<file path="src/rtl/aes_pkg.sv">
`default_nettype none
// +----------------------------------------------------------------------+
// | aes_pkg : GF(2^8) helpers and MixColumns coefficients shared by the   |
// |           AES encrypt/decrypt datapaths and the key schedule.         |
// | Revision: 1.0                                                         |
// +----------------------------------------------------------------------+
package aes_pkg;

  localparam logic [7:0] GF_POLY = 8'h1B;

  // Indexed by (byte position - output row) mod 4.
  localparam logic [7:0] INV_MC_COEF [4] = '{8'h0E, 8'h0B, 8'h0D, 8'h09};

  function automatic logic [7:0] gf_xtime(input logic [7:0] x);
    return {x[6:0], 1'b0} ^ (x[7] ? GF_POLY : 8'h00);
  endfunction

endpackage
`default_nettype wire

</file>
<file path="src/rtl/gf_inv_mul_8.sv">
`default_nettype none
// +----------------------------------------------------------------------+
// | gf_inv_mul_8 : one byte times the InvMixColumns constants 9/B/D/E.    |
// | Revision: 1.0                                                         |
// +----------------------------------------------------------------------+
module gf_inv_mul_8
  import aes_pkg::*;
(
  input  logic [7:0] din,
  output logic [7:0] mul9,
  output logic [7:0] mulB,
  output logic [7:0] mulD,
  output logic [7:0] mulE
);

  logic [7:0] w_x2;
  logic [7:0] w_x4;
  logic [7:0] w_x8;

  assign w_x2 = gf_xtime(din);
  assign w_x4 = gf_xtime(w_x2);
  assign w_x8 = gf_xtime(w_x4);

  assign mul9 = w_x8 ^ din;
  assign mulB = w_x8 ^ w_x2 ^ din;
  assign mulD = w_x8 ^ w_x4 ^ din;
  assign mulE = w_x8 ^ w_x4 ^ w_x2;

endmodule
`default_nettype wire

</file>
<file path="src/rtl/inv_mixcolumn_stream_8.sv">
`default_nettype none
// +----------------------------------------------------------------------+
// | inv_mixcolumn_stream_8 : byte-serial AES InvMixColumns with a         |
// |                          double-buffered column output stage.         |
// | Revision: 1.0                                                         |
// +----------------------------------------------------------------------+
module inv_mixcolumn_stream_8
  import aes_pkg::*;
#(
  parameter int NCOL = 4
) (
  input  logic       clk,
  input  logic       rst,
  input  logic       flush,
  input  logic       in_valid,
  output logic       in_ready,
  input  logic [7:0] in_data,
  output logic       out_valid,
  input  logic       out_ready,
  output logic [7:0] out_data,
  output logic       out_last
);

  localparam int            OCW       = (NCOL > 1) ? $clog2(NCOL) : 1;
  localparam logic [OCW-1:0] OCOL_LAST = OCW'(NCOL - 1);

  logic [1:0]     icnt_q;
  logic [1:0]     ocnt_q;
  logic [OCW-1:0] ocol_q;
  logic           obuf_full_q;
  logic [7:0]     acc_q  [4];
  logic [7:0]     acc_d  [4];
  logic [7:0]     obuf_q [4];

  logic [7:0] w_mul9, w_mulB, w_mulD, w_mulE;
  logic [7:0] w_prod [4];
  logic       w_clr, w_in_fire, w_out_fire, w_pop_last, w_load;

  gf_inv_mul_8 u_mul (
    .din  (in_data),
    .mul9 (w_mul9),
    .mulB (w_mulB),
    .mulD (w_mulD),
    .mulE (w_mulE)
  );

  always_comb begin
    for (int k = 0; k < 4; k++) begin
      case (INV_MC_COEF[k])
        8'h09:   w_prod[k] = w_mul9;
        8'h0B:   w_prod[k] = w_mulB;
        8'h0D:   w_prod[k] = w_mulD;
        default: w_prod[k] = w_mulE;
      endcase
    end
  end

  // Byte 0 of a column loads instead of XORing, so the accumulators self-clear.
  for (genvar i = 0; i < 4; i++) begin : g_acc
    logic [1:0] w_k;
    assign w_k      = icnt_q - 2'(i);
    assign acc_d[i] = (icnt_q == 2'd0) ? w_prod[w_k] : (acc_q[i] ^ w_prod[w_k]);
  end

  assign w_clr      = rst | flush;
  assign w_out_fire = obuf_full_q & out_ready;
  assign w_pop_last = w_out_fire & (ocnt_q == 2'd3);
  assign in_ready   = (icnt_q != 2'd3) | ~obuf_full_q | w_pop_last;
  assign w_in_fire  = in_valid & in_ready;
  assign w_load     = w_in_fire & (icnt_q == 2'd3);

  assign out_valid = obuf_full_q;
  assign out_data  = obuf_q[ocnt_q];
  assign out_last  = obuf_full_q & (ocol_q == OCOL_LAST) & (ocnt_q == 2'd3);

  always_ff @(posedge clk) begin
    if (w_clr) begin
      icnt_q      <= 2'd0;
      ocnt_q      <= 2'd0;
      ocol_q      <= '0;
      obuf_full_q <= 1'b0;
      for (int i = 0; i < 4; i++) begin
        acc_q[i]  <= 8'h00;
        obuf_q[i] <= 8'h00;
      end
    end else begin
      if (w_in_fire) begin
        icnt_q <= icnt_q + 2'd1;
        for (int i = 0; i < 4; i++) acc_q[i] <= acc_d[i];
      end
      // A column load beats a same-cycle final pop.
      if (w_load) begin
        for (int i = 0; i < 4; i++) obuf_q[i] <= acc_d[i];
        obuf_full_q <= 1'b1;
        ocnt_q      <= 2'd0;
      end else if (w_out_fire) begin
        ocnt_q <= ocnt_q + 2'd1;
        if (ocnt_q == 2'd3) obuf_full_q <= 1'b0;
      end
      if (w_pop_last) begin
        ocol_q <= (ocol_q == OCOL_LAST) ? '0 : ocol_q + OCW'(1);
      end
    end
  end

endmodule
`default_nettype wire

</file>
<file path="config.mk">
export PLATFORM = asap7
export DESIGN_NAME = inv_mixcolumn_stream_8
export DESIGN_NICKNAME = d
export VERILOG_FILES = /design/src/rtl/aes_pkg.sv /design/src/rtl/gf_inv_mul_8.sv /design/src/rtl/inv_mixcolumn_stream_8.sv
export SDC_FILE = /design/constraint.sdc
export NUM_CORES = 1
export LEC_CHECK = 0
export ABC_AREA = 1
export BUFFER_PORTS_ARGS = -buffer_cell BUFx2_ASAP7_75t_R
export CAP_MARGIN = 0
export CORE_MARGIN = 1
export CORE_UTILIZATION = 42
export CORNER = TC
export CTS_CLUSTER_DIAMETER = 25
export DETAILED_ROUTE_END_ITERATION = 7
export HOLD_SLACK_MARGIN = 2.0
export PLACE_DENSITY_LB_ADDON = 0.08
export SYNTH_ARGS = -nofsm -noshare
export SYNTH_HDL_FRONTEND = slang
export SYNTH_SLANG_ARGS = --single-unit
</file>
<file path="constraint.sdc">
# times in ps, capacitances in fF
create_clock -name clk -period 730 [get_ports clk]
set_input_delay 146 -clock clk [delete_from_list [all_inputs] [get_ports clk]]
set_output_delay 146 -clock clk [all_outputs]
set_load 1 [all_outputs]
</file>
==> key figures, run 1 <==
Outcome
  – Outcome: completed

Die
  – Number of rows created at floorplan: 52
  – Core Region: 197.9 um^2
  – Overall die width: 16.13 um
  – Effective utilization at floorplan: 42.37%
  – Boundary Pins: 24
  – Die span in y: 16.13 um
  – Full die area: 260.1 um^2

Cells and area
  – Fill count: 1,037
  – Area of all placed cells without fillers: 87.12 um^2
  – Inserted Diodes: 0
  – Area of combinational cells with multiple inputs: 56.02 um^2
  – Area of all sequential standard cells: 21.30 um^2
  – Final cell utilization of the core: 44.02%
  – Layout cell share with drive strength beyond 1: 23.53%
  – Nets: 705
  – Area growth, synth to finish: 3.913%

Clock tree
  – Clk root buf: BUFx4_ASAP7_75t_R
  – Number of buffers added to fix hold violations after cts: 0
  – Post-cts resize count: 0
  – Level count of the clock H-tree: 3
  – Total CTS buffers: 9
  – Number of buffers between clock root and the deepest sink: 2
  – Clock Latency Late Sink: 64 ps
  – Number of setup buffers added after CTS: 0
  – TritonCTS sink count: 73
  – Clock-pin slew reported for the worst setup and hold paths after clock tree synthesis: 26 ps
  – CTS tree: built

Min path
  – Number of instances on the worst hold path: 1
  – Hold/Removal Path Class: flip-flop to flip-flop

Yosys
  – Sequential share of the synthesized area: 25.39%
  – Synthesized area per cell: 0.1206 um^2
  – Post-Synthesis Cell Area: 83.84 um^2
  – Most numerous cell types in the synthesized netlist: 103 x NOR2x1_ASAP7_75t_R, 98 x OAI21x1_ASAP7_75t_R, 73 x DFFHQNx1_ASAP7_75t_R
  – Post-synthesis cell type count: 30
  – Most area-hungry cell type in the Yosys netlist: DFFHQNx1_ASAP7_75t_R
  – Leading post-synthesis cells by cell area: DFFHQNx1_ASAP7_75t_R 25%, OAI21x1_ASAP7_75t_R 14%, NOR2x1_ASAP7_75t_R 11%
  – Most frequent cell after synthesis: NOR2x1_ASAP7_75t_R
  – Number of nets produced by synthesis: 708
  – Ys async rst share: 0%
  – Number of cells produced by synthesis: 695
  – Main flop type after synthesis: DFFHQNx1_ASAP7_75t_R
  – Area fraction of the dominant cell type after synthesis: 25.39%
  – Number of warning messages in the yosys log: 1
  – FF+latch count, synth: 73

Timing
  – Finish-stage setup viols: 0
  – Final hold violation count: 0
  – Setup_tns: 0 ps
  – Top achievable clock speed: 1886 MHz
  – Max-slew headroom at the worst pin: 33.29%
  – Setup repair after global routing missed its margin: no
  – Transition at the pin with the smallest max-transition slack: 213.5 ps
  – Final Critical Period: 530.3 ps
  – Final Slew Violations: 0
  – Clk_skew: 4.894 ps
  – Portion of the clock cycle consumed by the worst path in the final layout: 72.65%
  – Worst hold margin: 54.64 ps

Worst setup path
  – Bufs and invs on worst path: 2
  – CP Launch Type: flip-flop
  – Slowest cell on the critical path: DFFHQNx1_ASAP7_75t_R
  – Sequence of cells on the critical path: INVx1, AO21x1, AO21x1, NAND2x1, BUFx2
  – Start-to-end type of the worst setup path: flip-flop to primary output
  – CP top delay family: buffers and inverters
  – Cell count of the worst reg-to-reg path: 8
  – Logic depth of the worst path, buffers included: 5
  – Start of the worst register-to-register path: icnt_q[0]$_SDFFE_PP0P_
  – Register-to-register path setup slack: 297 ps
  – Maximum net fanout on the critical path: 17
  – Critical Path End Type: primary output
  – Worst reg2reg path endpoint: acc_q[1][7]$_SDFFCE_PN0P_
  – Data required, critical path: 584 ps
  – Capturing instance or port of the critical path: out_data[5]
  – Delay of the slowest cell on the worst path: 113 ps
  – Cell occurring most often along the worst timing path: AO21x1_ASAP7_75t_R
  – Arrival time at the worst endpoint: 384 ps

Detailed routing
  – Total number of vias: 5,602
  – Detailed-route DRC error count: 0
  – Post-detailed-route via-to-cell ratio: 6.994
  – DR WL M4: 68 um
  – Per-cell routed wire length: 2.082 um
  – Routed length on M3: 804 um
  – M2 Wirelength: 777 um
  – Detailed Route Iter0 Violations: 113
  – Routed Wire Length: 1668 um
  – Number of optimization iterations in the first detailed-route pass: 2
  – Final ANT Viol Nets: 0

Power
  – Maximum resistive drop on vdd: 0.001288 V
  – Power density cells: 4153 nW/um^2
  – Power Total: 361.8 uW
  – Leakage power total: 0.07372 uW

Placement
  – Final HPWL from detailed placement: 1210 um
  – Placed instance area: 84.78 um^2
  – Count of input and output buffers: 23
  – Final estimated routing congestion in global placement: 0.5556

Run
  – Number of max-capacitance violations reported: 0

GRT
  – Vias in the first global route: 5,157
  – GRT Total Usage: 7.938%
  – Maximum number of pins on one net before global-route repair: 45
  – Sum of overflow across all layers after global routing: 0
  – Global-route wire length before repair: 2660 um
==> where the power goes <==
group / switching, uW / internal [uW] / leakage [uW]
Clock: 43.9 / 59.9 / 0.00317
Combinational: 77.5 / 55.6 / 0.0544
Sequential: 2.31 / 122 / 0.0161
Total: 124 / 238 / 0.0737
==> per-stage QoR <==
stage                     setup WS (ps)  instances
after floorplan                   315.5        695
after global placement            236.8        785
after detailed placement          232.4        785
after CTS                         199.1        801
after global routing              182.6        801
final                             199.7        801
==> worst reg2reg max path, stage by stage (launching register included) <==
cell and delay [ps]:
DFFHQNx2_ASAP7_75t_R 69, BUFx3_ASAP7_75t_R 66, AND2x2_ASAP7_75t_R 50, NOR2x1_ASAP7_75t_R 14, INVx1_ASAP7_75t_R 95, AND2x2_ASAP7_75t_R 49
AO21x1_ASAP7_75t_R 20, XNOR2x2_ASAP7_75t_R 40, OAI22x1_ASAP7_75t_R 12
==> layout by cell type, fill, tap and decap left out, types with 2 or more instances in the layout <==
| master | n |
|---|---|
| AND3x1_ASAP7_75t_R | 7 |
| XOR2x2_ASAP7_75t_R | 47 |
| XOR2x1_ASAP7_75t_R | 2 |
| AO21x1_ASAP7_75t_R | 57 |
| DFFHQNx1_ASAP7_75t_R | 72 |
| OR3x1_ASAP7_75t_R | 47 |
| BUFx4_ASAP7_75t_R | 9 |
| NAND2x1_ASAP7_75t_R | 52 |
| BUFx2_ASAP7_75t_R | 24 |
| OA21x2_ASAP7_75t_R | 4 |
| BUFx3_ASAP7_75t_R | 8 |
| OAI22x1_ASAP7_75t_R | 8 |
| INVx1_ASAP7_75t_R | 39 |
| INVx3_ASAP7_75t_R | 3 |
| BUFx24_ASAP7_75t_R | 2 |
| OR2x2_ASAP7_75t_R | 22 |
| OA211x2_ASAP7_75t_R | 8 |
| INVx2_ASAP7_75t_R | 3 |
| AND2x2_ASAP7_75t_R | 20 |
| OAI21x1_ASAP7_75t_R | 98 |
| XNOR2x2_ASAP7_75t_R | 9 |
| AOI21x1_ASAP7_75t_R | 43 |
| NOR2x1_ASAP7_75t_R | 103 |
| AO22x1_ASAP7_75t_R | 3 |
==> state kept, by name (all words and copies together) (netlist names), named ones only <==
signal,count
out_valid,1
ocnt_q,2
icnt_q,2
acc_q,32
ocol_q,2
obuf_q,32
==> cells by family after synthesis <==
| group | count (synthesis) | share of synthesized area [%] |
|---|---|---|
| flops | 73 | 25.39 |
| buf+inv | 89 | 7.791 |
| simple gates | 254 | 26.66 |
| compound gates | 221 | 29.03 |
| xor+xnor | 58 | 11.13 |
==> worst min-delay path by stage <==
stage / from / end / slack, ps
floorplan: acc_q[2][0]$_SDFFCE_PN0P_ / acc_q[2][0]$_SDFFCE_PN0P_ / 53
detailed placement: acc_q[1][7]$_SDFFCE_PN0P_ / acc_q[1][7]$_SDFFCE_PN0P_ / 55
global route: acc_q[0][0]$_SDFFCE_PN0P_ / acc_q[0][0]$_SDFFCE_PN0P_ / 56
CTS: acc_q[3][7]$_SDFFCE_PN0P_ / acc_q[3][7]$_SDFFCE_PN0P_ / 55
global placement: acc_q[2][1]$_SDFFCE_PN0P_ / acc_q[2][1]$_SDFFCE_PN0P_ / 55
finish: acc_q[1][7]$_SDFFCE_PN0P_ / acc_q[1][7]$_SDFFCE_PN0P_ / 55
==> layer usage <==
| metal | track usage (%) | vias up | part of all wire [%] |
|---|---|---|---|
| M7 | 0 | - | 0 |
| M6 | 0 | 0 | 0 |
| M2 | 19.59 | 3168 | 47 |
| M3 | 15.78 | 131 | 48 |
| M5 | 1.480 | 0 | 1.1 |
| M1 | - | 2289 | - |
| M4 | 1.545 | 14 | 4.1 |
==> cell type report <==
class / count / share of cell area (%)
inverter: 44 / 2.360
sequential: 73 / 24.45
multi-input combinational: 533 / 64.30
clock inverter: 2 / 0.1674
clock buffer: 14 / 2.510
tap: 104 / 3.481
timing repair buffer: 31 / 2.728
No activity file was read; power rests on OpenSTA's default activity.
==> run 2, diff against run 1 <==
==> constraint.sdc (replaced) <==
# times in ps, capacitances in fF
create_clock -name clk -period 420 [get_ports clk]
set_input_delay 84 -clock clk [delete_from_list [all_inputs] [get_ports clk]]
set_output_delay 84 -clock clk [all_outputs]
set_load 1 [all_outputs]
==> run 2 against run 1 <==
Effect of this change:
- via count down 0.12%
- cell count is 1.0% higher
- highest routed layer unchanged
- largest cell class unchanged
- count of clock-buffer cells in the layout unchanged
- sequential share of layout area shrank 0.21 points
==> key figures, run 2 (synthesis results as in run 1) <==
Detailed routing
  – Total number of vias: 5,595 (was 5,602)
  – Per-cell routed wire length: 2.095 um (was 2.082 um)
  – Detailed-route DRC error count: 0 (unchanged)
  – Number of optimization iterations in the first detailed-route pass: 4 (was 2)
  – Routed Wire Length: 1695 um (was 1668 um)
  – Post-detailed-route via-to-cell ratio: 6.916 (was 6.994)
  – Final ANT Viol Nets: 0 (unchanged)
  – Detailed Route Iter0 Violations: 86 (was 113)

Power
  – Leakage power total: 0.07547 uW (was 0.07372 uW)
  – Maximum resistive drop on vdd: 0.002418 V (was 0.001288 V)
  – Power Total: 613.2 uW (was 361.8 uW)
  – Power density cells: 6977 nW/um^2 (was 4153 nW/um^2)

Cells and area
  – Largest registers in the final layout: acc_q x32, obuf_q x32 (unchanged)
  – Area growth, synth to finish: 4.835% (was 3.913%)
  – Inserted Diodes: 0 (unchanged)
  – Fill count: 1,067 (was 1,037)
  – Non-Filler Instances: 809 (was 801)
  – Most common cell after layout, fill and taps aside: NOR2x1_ASAP7_75t_R (unchanged)
  – Area of combinational cells with multiple inputs: 56.02 um^2 (unchanged)
  – Layout cell share with drive strength beyond 1: 24.54% (was 23.53%)
  – Area of all sequential standard cells: 21.30 um^2 (unchanged)
  – Most frequent cells in the layout: 103 x NOR2x1_ASAP7_75t_R, 98 x OAI21x1_ASAP7_75t_R, 72 x DFFHQNx1_ASAP7_75t_R (unchanged)
  – Nets: 713 (was 705)

Die
  – Effective utilization at floorplan: 42.37% (unchanged)
  – Die span in y: 16.13 um (unchanged)
  – Number of rows created at floorplan: 52 (unchanged)
  – Full die area: 260.1 um^2 (unchanged)
  – Overall die width: 16.13 um (unchanged)
  – Boundary Pins: 24 (unchanged)
  – Core Region: 197.9 um^2 (unchanged)

Timing
  – Setup repair after global routing missed its margin: no (unchanged)
  – Final Critical Period: 386.7 ps
  – Portion of the clock cycle consumed by the worst path in the final layout: 92.08%
  – Top achievable clock speed: 2586 MHz
  – Final Slew Violations: 0 (unchanged)
  – Worst hold margin: 54.91 ps (was 54.64 ps)
  – Clk_skew: 3.799 ps (was 4.894 ps)
  – Setup_tns: 0 ps (unchanged)
  – Final setup slack of the worst path: 33.27 ps (was 199.7 ps)
  – Final hold violation count: 0 (unchanged)
  – Finish-stage setup viols: 0 (unchanged)
  – Max-slew headroom at the worst pin: 56.74% (was 33.29%)
  – Transition at the pin with the smallest max-transition slack: 138.4 ps (was 213.5 ps)

Worst setup path
  – Start of the worst register-to-register path: out_valid$_SDFFE_PP0P_ (was icnt_q[0]$_SDFFE_PP0P_)
  – Register-to-register path setup slack: 66 ps (was 297 ps)
  – Cell count of the worst reg-to-reg path: 10 (was 8)
  – Slowest cell on the critical path: DFFHQNx1_ASAP7_75t_R (unchanged)
  – Data required, critical path: 336 ps (was 584 ps)
  – Start-to-end type of the worst setup path: flip-flop to primary output (unchanged)
  – Delay of the slowest cell on the worst path: 97 ps (was 113 ps)
  – Arrival time at the worst endpoint: 303 ps (was 384 ps)
  – CP Launch Type: flip-flop (unchanged)
  – Critical Path End Type: primary output (unchanged)
  – Worst reg2reg path endpoint: obuf_q[1][5]$_SDFFCE_PN0P_ (was acc_q[1][7]$_SDFFCE_PN0P_)
  – Cell occurring most often along the worst timing path: AO21x1_ASAP7_75t_R (unchanged)
  – Maximum net fanout on the critical path: 9 (was 17)
  – Sequence of cells on the critical path: INVx2, AO21x1, AO21x1, NAND2x1, BUFx2 (was INVx1, AO21x1, AO21x1, NAND2x1, BUFx2)

Min path
  – Hold/Removal Path Class: flip-flop to flip-flop (unchanged)
  – Hold worst-path end: acc_q[1][7]$_SDFFCE_PN0P_ (unchanged)
  – Beginning of the worst hold path: acc_q[1][7]$_SDFFCE_PN0P_ (unchanged)
  – Number of instances on the worst hold path: 1 (unchanged)

GRT
  – Sum of overflow across all layers after global routing: 0 (unchanged)
  – Maximum number of pins on one net before global-route repair: 49 (was 45)
  – GRT Total Usage: 8.141% (was 7.938%)
  – Global-route wire length before repair: 2722 um (was 2660 um)
  – Vias in the first global route: 5,385 (was 5,157)

Placement
  – Final estimated routing congestion in global placement: 0.5547 (was 0.5556)
  – Instance count after placement with tap cells included: 793 (was 785)
  – Count of input and output buffers: 23 (unchanged)
  – Final HPWL from detailed placement: 1273 um (was 1210 um)
  – Worst setup timing slack at the placement stage: 27.57 ps (was 232.4 ps)

Run
  – Number of max-capacitance violations reported: 0 (unchanged)

Clock tree
  – Clock Latency Late Sink: 64 ps (about the same)
  – Clk root buf: BUFx4_ASAP7_75t_R (unchanged)
  – CTS tree: built (unchanged)
  – Clock-pin slew reported for the worst setup and hold paths after clock tree synthesis: 25 ps (was 26 ps)
  – TritonCTS sink count: 73 (unchanged)
  – Total CTS buffers: 9 (unchanged)
  – Number of buffers between clock root and the deepest sink: 2 (unchanged)
  – Number of buffers added to fix hold violations after cts: 0 (unchanged)
  – Level count of the clock H-tree: 3 (unchanged)

Outcome
  – Outcome: completed (unchanged)
-- run 2: cell count changes in the layout (fill, tap and decap cells not counted), sizes merged --
cell and delta:
BUF +8
-- run 2: timing repair --
action	CTS	global route
gates resized for setup	0	1
endpoints found under the setup margin	0	1
setup buffers	0	0
-- run 2: worst max-delay path: cells and delay by family (launching register included) --
kind | cells | cell delay, ps
DFF | 1 | 97
AOI/OAI and AO/OA | 2 | 55
buffers and inverters | 2 | 67
and+or+nand+nor | 1 | 17
-- run 2: power by group --
| group | switching, uW | total (uW) | internal, uW |
|---|---|---|---|
| combinational | 135 | 234 | 98.0 |
| clock | 77.1 | 163 | 85.4 |
| sequential | 4.19 | 217 | 213 |
| total | 217 | 613 | 396 |
-- run 2: metrics by stage --
stage / instance area (um^2) / utilization [%]
after floorplan: 83.84 / -
after global placement: 85.83 / 43.38
after detailed placement: 85.83 / 43.38
after CTS: 87.87 / 44.41
after global routing: 87.89 / 44.42
final: 87.89 / 44.42
-- run 2: layout make-up --
| cell class | instances | share of cell area [%] |
|---|---|---|
| Sequential cell | 73 | 24.24 |
| Timing Repair Buffer | 39 | 3.898 |
| Multi-Input combinational cell | 533 | 63.74 |
| Clock inverter | 2 | 0.1991 |
| Inverter | 44 | 2.356 |
| Clock buffer | 14 | 2.123 |
| Tap cell | 104 | 3.451 |
-- run 2: metal layers --
metal | track usage, % | routed length (um) | vias to the layer above
M7 | 0 | 0 | -
M3 | 15.81 | 797 | 174
M5 | 1.869 | 24 | 0
M2 | 20.15 | 777 | 3101
M6 | 0 | 0 | 0
M1 | - | - | 2303
M4 | 1.680 | 95 | 17
-- run 2: worst max-delay path by stage --
stage | to | slack [ps] | depth (start not counted)
after floorplan | acc_q[1][5]$_SDFFCE_PN0P_ | 67 | 10
after global placement | acc_q[0][5]$_SDFFCE_PN0P_ | 31 | 11
after detailed placement | acc_q[3][5]$_SDFFCE_PN0P_ | 28 | 11
after CTS | out_data[5] | 11 | 5
after global routing | out_data[5] | 21 | 5
final | out_data[5] | 33 | 5
==> run 3, diff against run 2 <==
--- a/config.mk
+++ b/config.mk
@@ -9,12 +9,12 @@
 export BUFFER_PORTS_ARGS = -buffer_cell BUFx2_ASAP7_75t_R
 export CAP_MARGIN = 0
 export CORE_MARGIN = 1
-export CORE_UTILIZATION = 42
+export CORE_UTILIZATION = 50
 export CORNER = TC
 export CTS_CLUSTER_DIAMETER = 25
 export DETAILED_ROUTE_END_ITERATION = 7
 export HOLD_SLACK_MARGIN = 2.0
-export PLACE_DENSITY_LB_ADDON = 0.08
+export PLACE_DENSITY = 0.71
 export SYNTH_ARGS = -nofsm -noshare
 export SYNTH_HDL_FRONTEND = slang
 export SYNTH_SLANG_ARGS = --single-unit
==> run 3 against run 2 <==
Effect of this change:
- cell area is 0.88% lower
- total power is 4.6% lower
- sequential power hardly changed
- critical endpoint unchanged
- largest power group unchanged
==> key figures, run 3 (synthesis results as in run 1) <==
Clock tree
  – Total CTS buffers: 9 (unchanged)
  – Number of setup buffers added after CTS: 0 (unchanged)
  – Level count of the clock H-tree: 3 (unchanged)
  – Post-cts resize count: 0 (unchanged)
  – CTS tree: built (unchanged)
  – Number of buffers added to fix hold violations after cts: 0 (unchanged)
  – Clk root buf: BUFx4_ASAP7_75t_R (unchanged)
  – Clock Latency Late Sink: 65 ps (was 64 ps)
  – TritonCTS sink count: 73 (unchanged)
  – Number of buffers between clock root and the deepest sink: 2 (unchanged)
  – Clock-pin slew reported for the worst setup and hold paths after clock tree synthesis: 25 ps (about the same)

Power
  – Leakage power total: 0.07451 uW (was 0.07547 uW)
  – Maximum resistive drop on vdd: 0.002276 V (was 0.002418 V)
  – Power Total: 585.1 uW (was 613.2 uW)
  – Power density cells: 6716 nW/um^2 (was 6977 nW/um^2)

Placement
  – Count of input and output buffers: 23 (unchanged)
  – Final estimated routing congestion in global placement: 0.5391 (was 0.5547)
  – Final HPWL from detailed placement: 1172 um (was 1273 um)
  – Placed instance area: 85.45 um^2 (was 85.83 um^2)

Detailed routing
  – Post-detailed-route via-to-cell ratio: 7.056 (was 6.916)
  – Number of optimization iterations in the first detailed-route pass: 3 (was 4)
  – Per-cell routed wire length: 1.908 um (was 2.095 um)
  – Routed length on M3: 734 um (was 797 um)
  – Detailed-route DRC error count: 0 (unchanged)
  – Detailed Route Iter0 Violations: 90 (was 86)
  – DR WL M4: 127 um (was 95 um)
  – Routed Wire Length: 1526 um (was 1695 um)
  – M2 Wirelength: 643 um (was 777 um)
  – Total number of vias: 5,645 (was 5,595)
  – Final ANT Viol Nets: 0 (unchanged)

Worst setup path
  – Bufs and invs on worst path: 2 (unchanged)
  – Cell occurring most often along the worst timing path: AO21x1_ASAP7_75t_R (unchanged)
  – CP Launch Type: flip-flop (unchanged)
  – Slowest cell on the critical path: DFFHQNx1_ASAP7_75t_R (unchanged)
  – Delay of the slowest cell on the worst path: 58 ps (was 97 ps)
  – Sequence of cells on the critical path: INVx1, AO21x1, AO21x1, NAND2x1, BUFx2 (was INVx2, AO21x1, AO21x1, NAND2x1, BUFx2)
  – Critical Path End Type: primary output (unchanged)
  – Start-to-end type of the worst setup path: flip-flop to primary output (unchanged)
  – Arrival time at the worst endpoint: 282 ps (was 303 ps)
  – Data required, critical path: 336 ps (about the same)
  – CP top delay family: buffers and inverters (was flip-flops)
  – Maximum net fanout on the critical path: 16 (was 9)

Die
  – Effective utilization at floorplan: 51.19% (was 42.37%)
  – Die span in y: 14.95 um (was 16.13 um)
  – Boundary Pins: 24 (unchanged)
  – Overall die width: 14.95 um (was 16.13 um)
  – Full die area: 223.4 um^2 (was 260.1 um^2)
  – Number of rows created at floorplan: 47 (was 52)
  – Core Region: 163.8 um^2 (was 197.9 um^2)

Min path
  – Hold/Removal Path Class: flip-flop to flip-flop (unchanged)

Timing
  – Transition at the pin with the smallest max-transition slack: 129.9 ps (was 138.4 ps)
  – Setup_tns: 0 ps (unchanged)
  – Setup repair after global routing missed its margin: no (unchanged)
  – Portion of the clock cycle consumed by the worst path in the final layout: 87.14% (was 92.08%)
  – Max-slew headroom at the worst pin: 59.42% (was 56.74%)
  – Final Critical Period: 366.0 ps (was 386.7 ps)
  – Clk_skew: 4.753 ps (was 3.799 ps)
  – Top achievable clock speed: 2732 MHz (was 2586 MHz)
  – Final Slew Violations: 0 (unchanged)
  – Finish-stage setup viols: 0 (unchanged)
  – Final hold violation count: 0 (unchanged)

Cells and area
  – Layout cell share with drive strength beyond 1: 24.50% (was 24.54%)
  – Area growth, synth to finish: 3.913% (was 4.835%)
  – Nets: 714 (was 713)
  – Inserted Diodes: 0 (unchanged)
  – Most common cell after layout, fill and taps aside: NOR2x1_ASAP7_75t_R (unchanged)
  – Most frequent cells in the layout: 103 x NOR2x1_ASAP7_75t_R, 98 x OAI21x1_ASAP7_75t_R, 72 x DFFHQNx1_ASAP7_75t_R (unchanged)
  – Area of all placed cells without fillers: 87.12 um^2 (was 87.89 um^2)
  – Largest registers in the final layout: acc_q x32, obuf_q x32 (unchanged)

GRT
  – GRT Total Usage: 8.687% (was 8.141%)
  – Sum of overflow across all layers after global routing: 0 (unchanged)
  – Global-route wire length before repair: 2566 um (was 2722 um)
  – Maximum number of pins on one net before global-route repair: 33 (was 49)
  – Vias in the first global route: 5,404 (was 5,385)

Run
  – Number of max-capacitance violations reported: 0 (unchanged)

Outcome
  – Outcome: completed (unchanged)
## run 3: layout make-up
cell class                      count  area (um^2)
Clock buffer                       13        1.385
Clock inverter                      3       0.2770
Fill cell                         878        76.66
Inverter                           44        2.056
Multi-Input combinational cell    533        56.02
Sequential cell                    73        21.30
Tap cell                           94        2.741
Timing Repair Buffer               40        3.339
## run 3: worst paths after layout
check                             from                    endpoint  slack (ps)  cells after the start
max                          flip-flop                 out_data[5]          54                      5
min reg2reg  acc_q[1][0]$_SDFFCE_PN0P_   acc_q[1][0]$_SDFFCE_PN0P_          55                      1
max reg2reg     out_valid$_SDFFE_PP0P_  obuf_q[0][0]$_SDFFCE_PN0P_          75                     11
min          acc_q[1][0]$_SDFFCE_PN0P_   acc_q[1][0]$_SDFFCE_PN0P_          55                      1
## run 3: power by group
| part | internal (uW) | switching, uW | total, uW |
|---|---|---|---|
| combinational | 97.5 | 133 | 231 |
| sequential | 213 | 4.16 | 217 |
| clock | 61.3 | 75.6 | 137 |
## run 3: metrics by stage
stage / hold WS [ps] / util, % / worst slack [ps] / std cells
2_1_floorplan: 53.37 / - / 67.45 / 695
3_5_place_dp: 54.84 / 52.18 / 14.16 / 784
5_1_grt: 51.77 / 53.19 / 40.29 / 800
4_1_cts: 54.90 / 53.19 / 53.22 / 800
3_3_place_gp: 54.63 / 52.18 / 21.52 / 784
6_report: 55.21 / 53.19 / 53.99 / 800
## run 3: routing by layer
layer / track usage [%] / up-vias / share of wire, %
M1: - / 2307 / -
M2: 21.40 / 3091 / 42
M3: 16.97 / 235 / 48
M4: 1.632 / 12 / 8.3
M5: 2.137 / 0 / 1.3
M6: 0 / 0 / 0
M7: 0 / - / 0
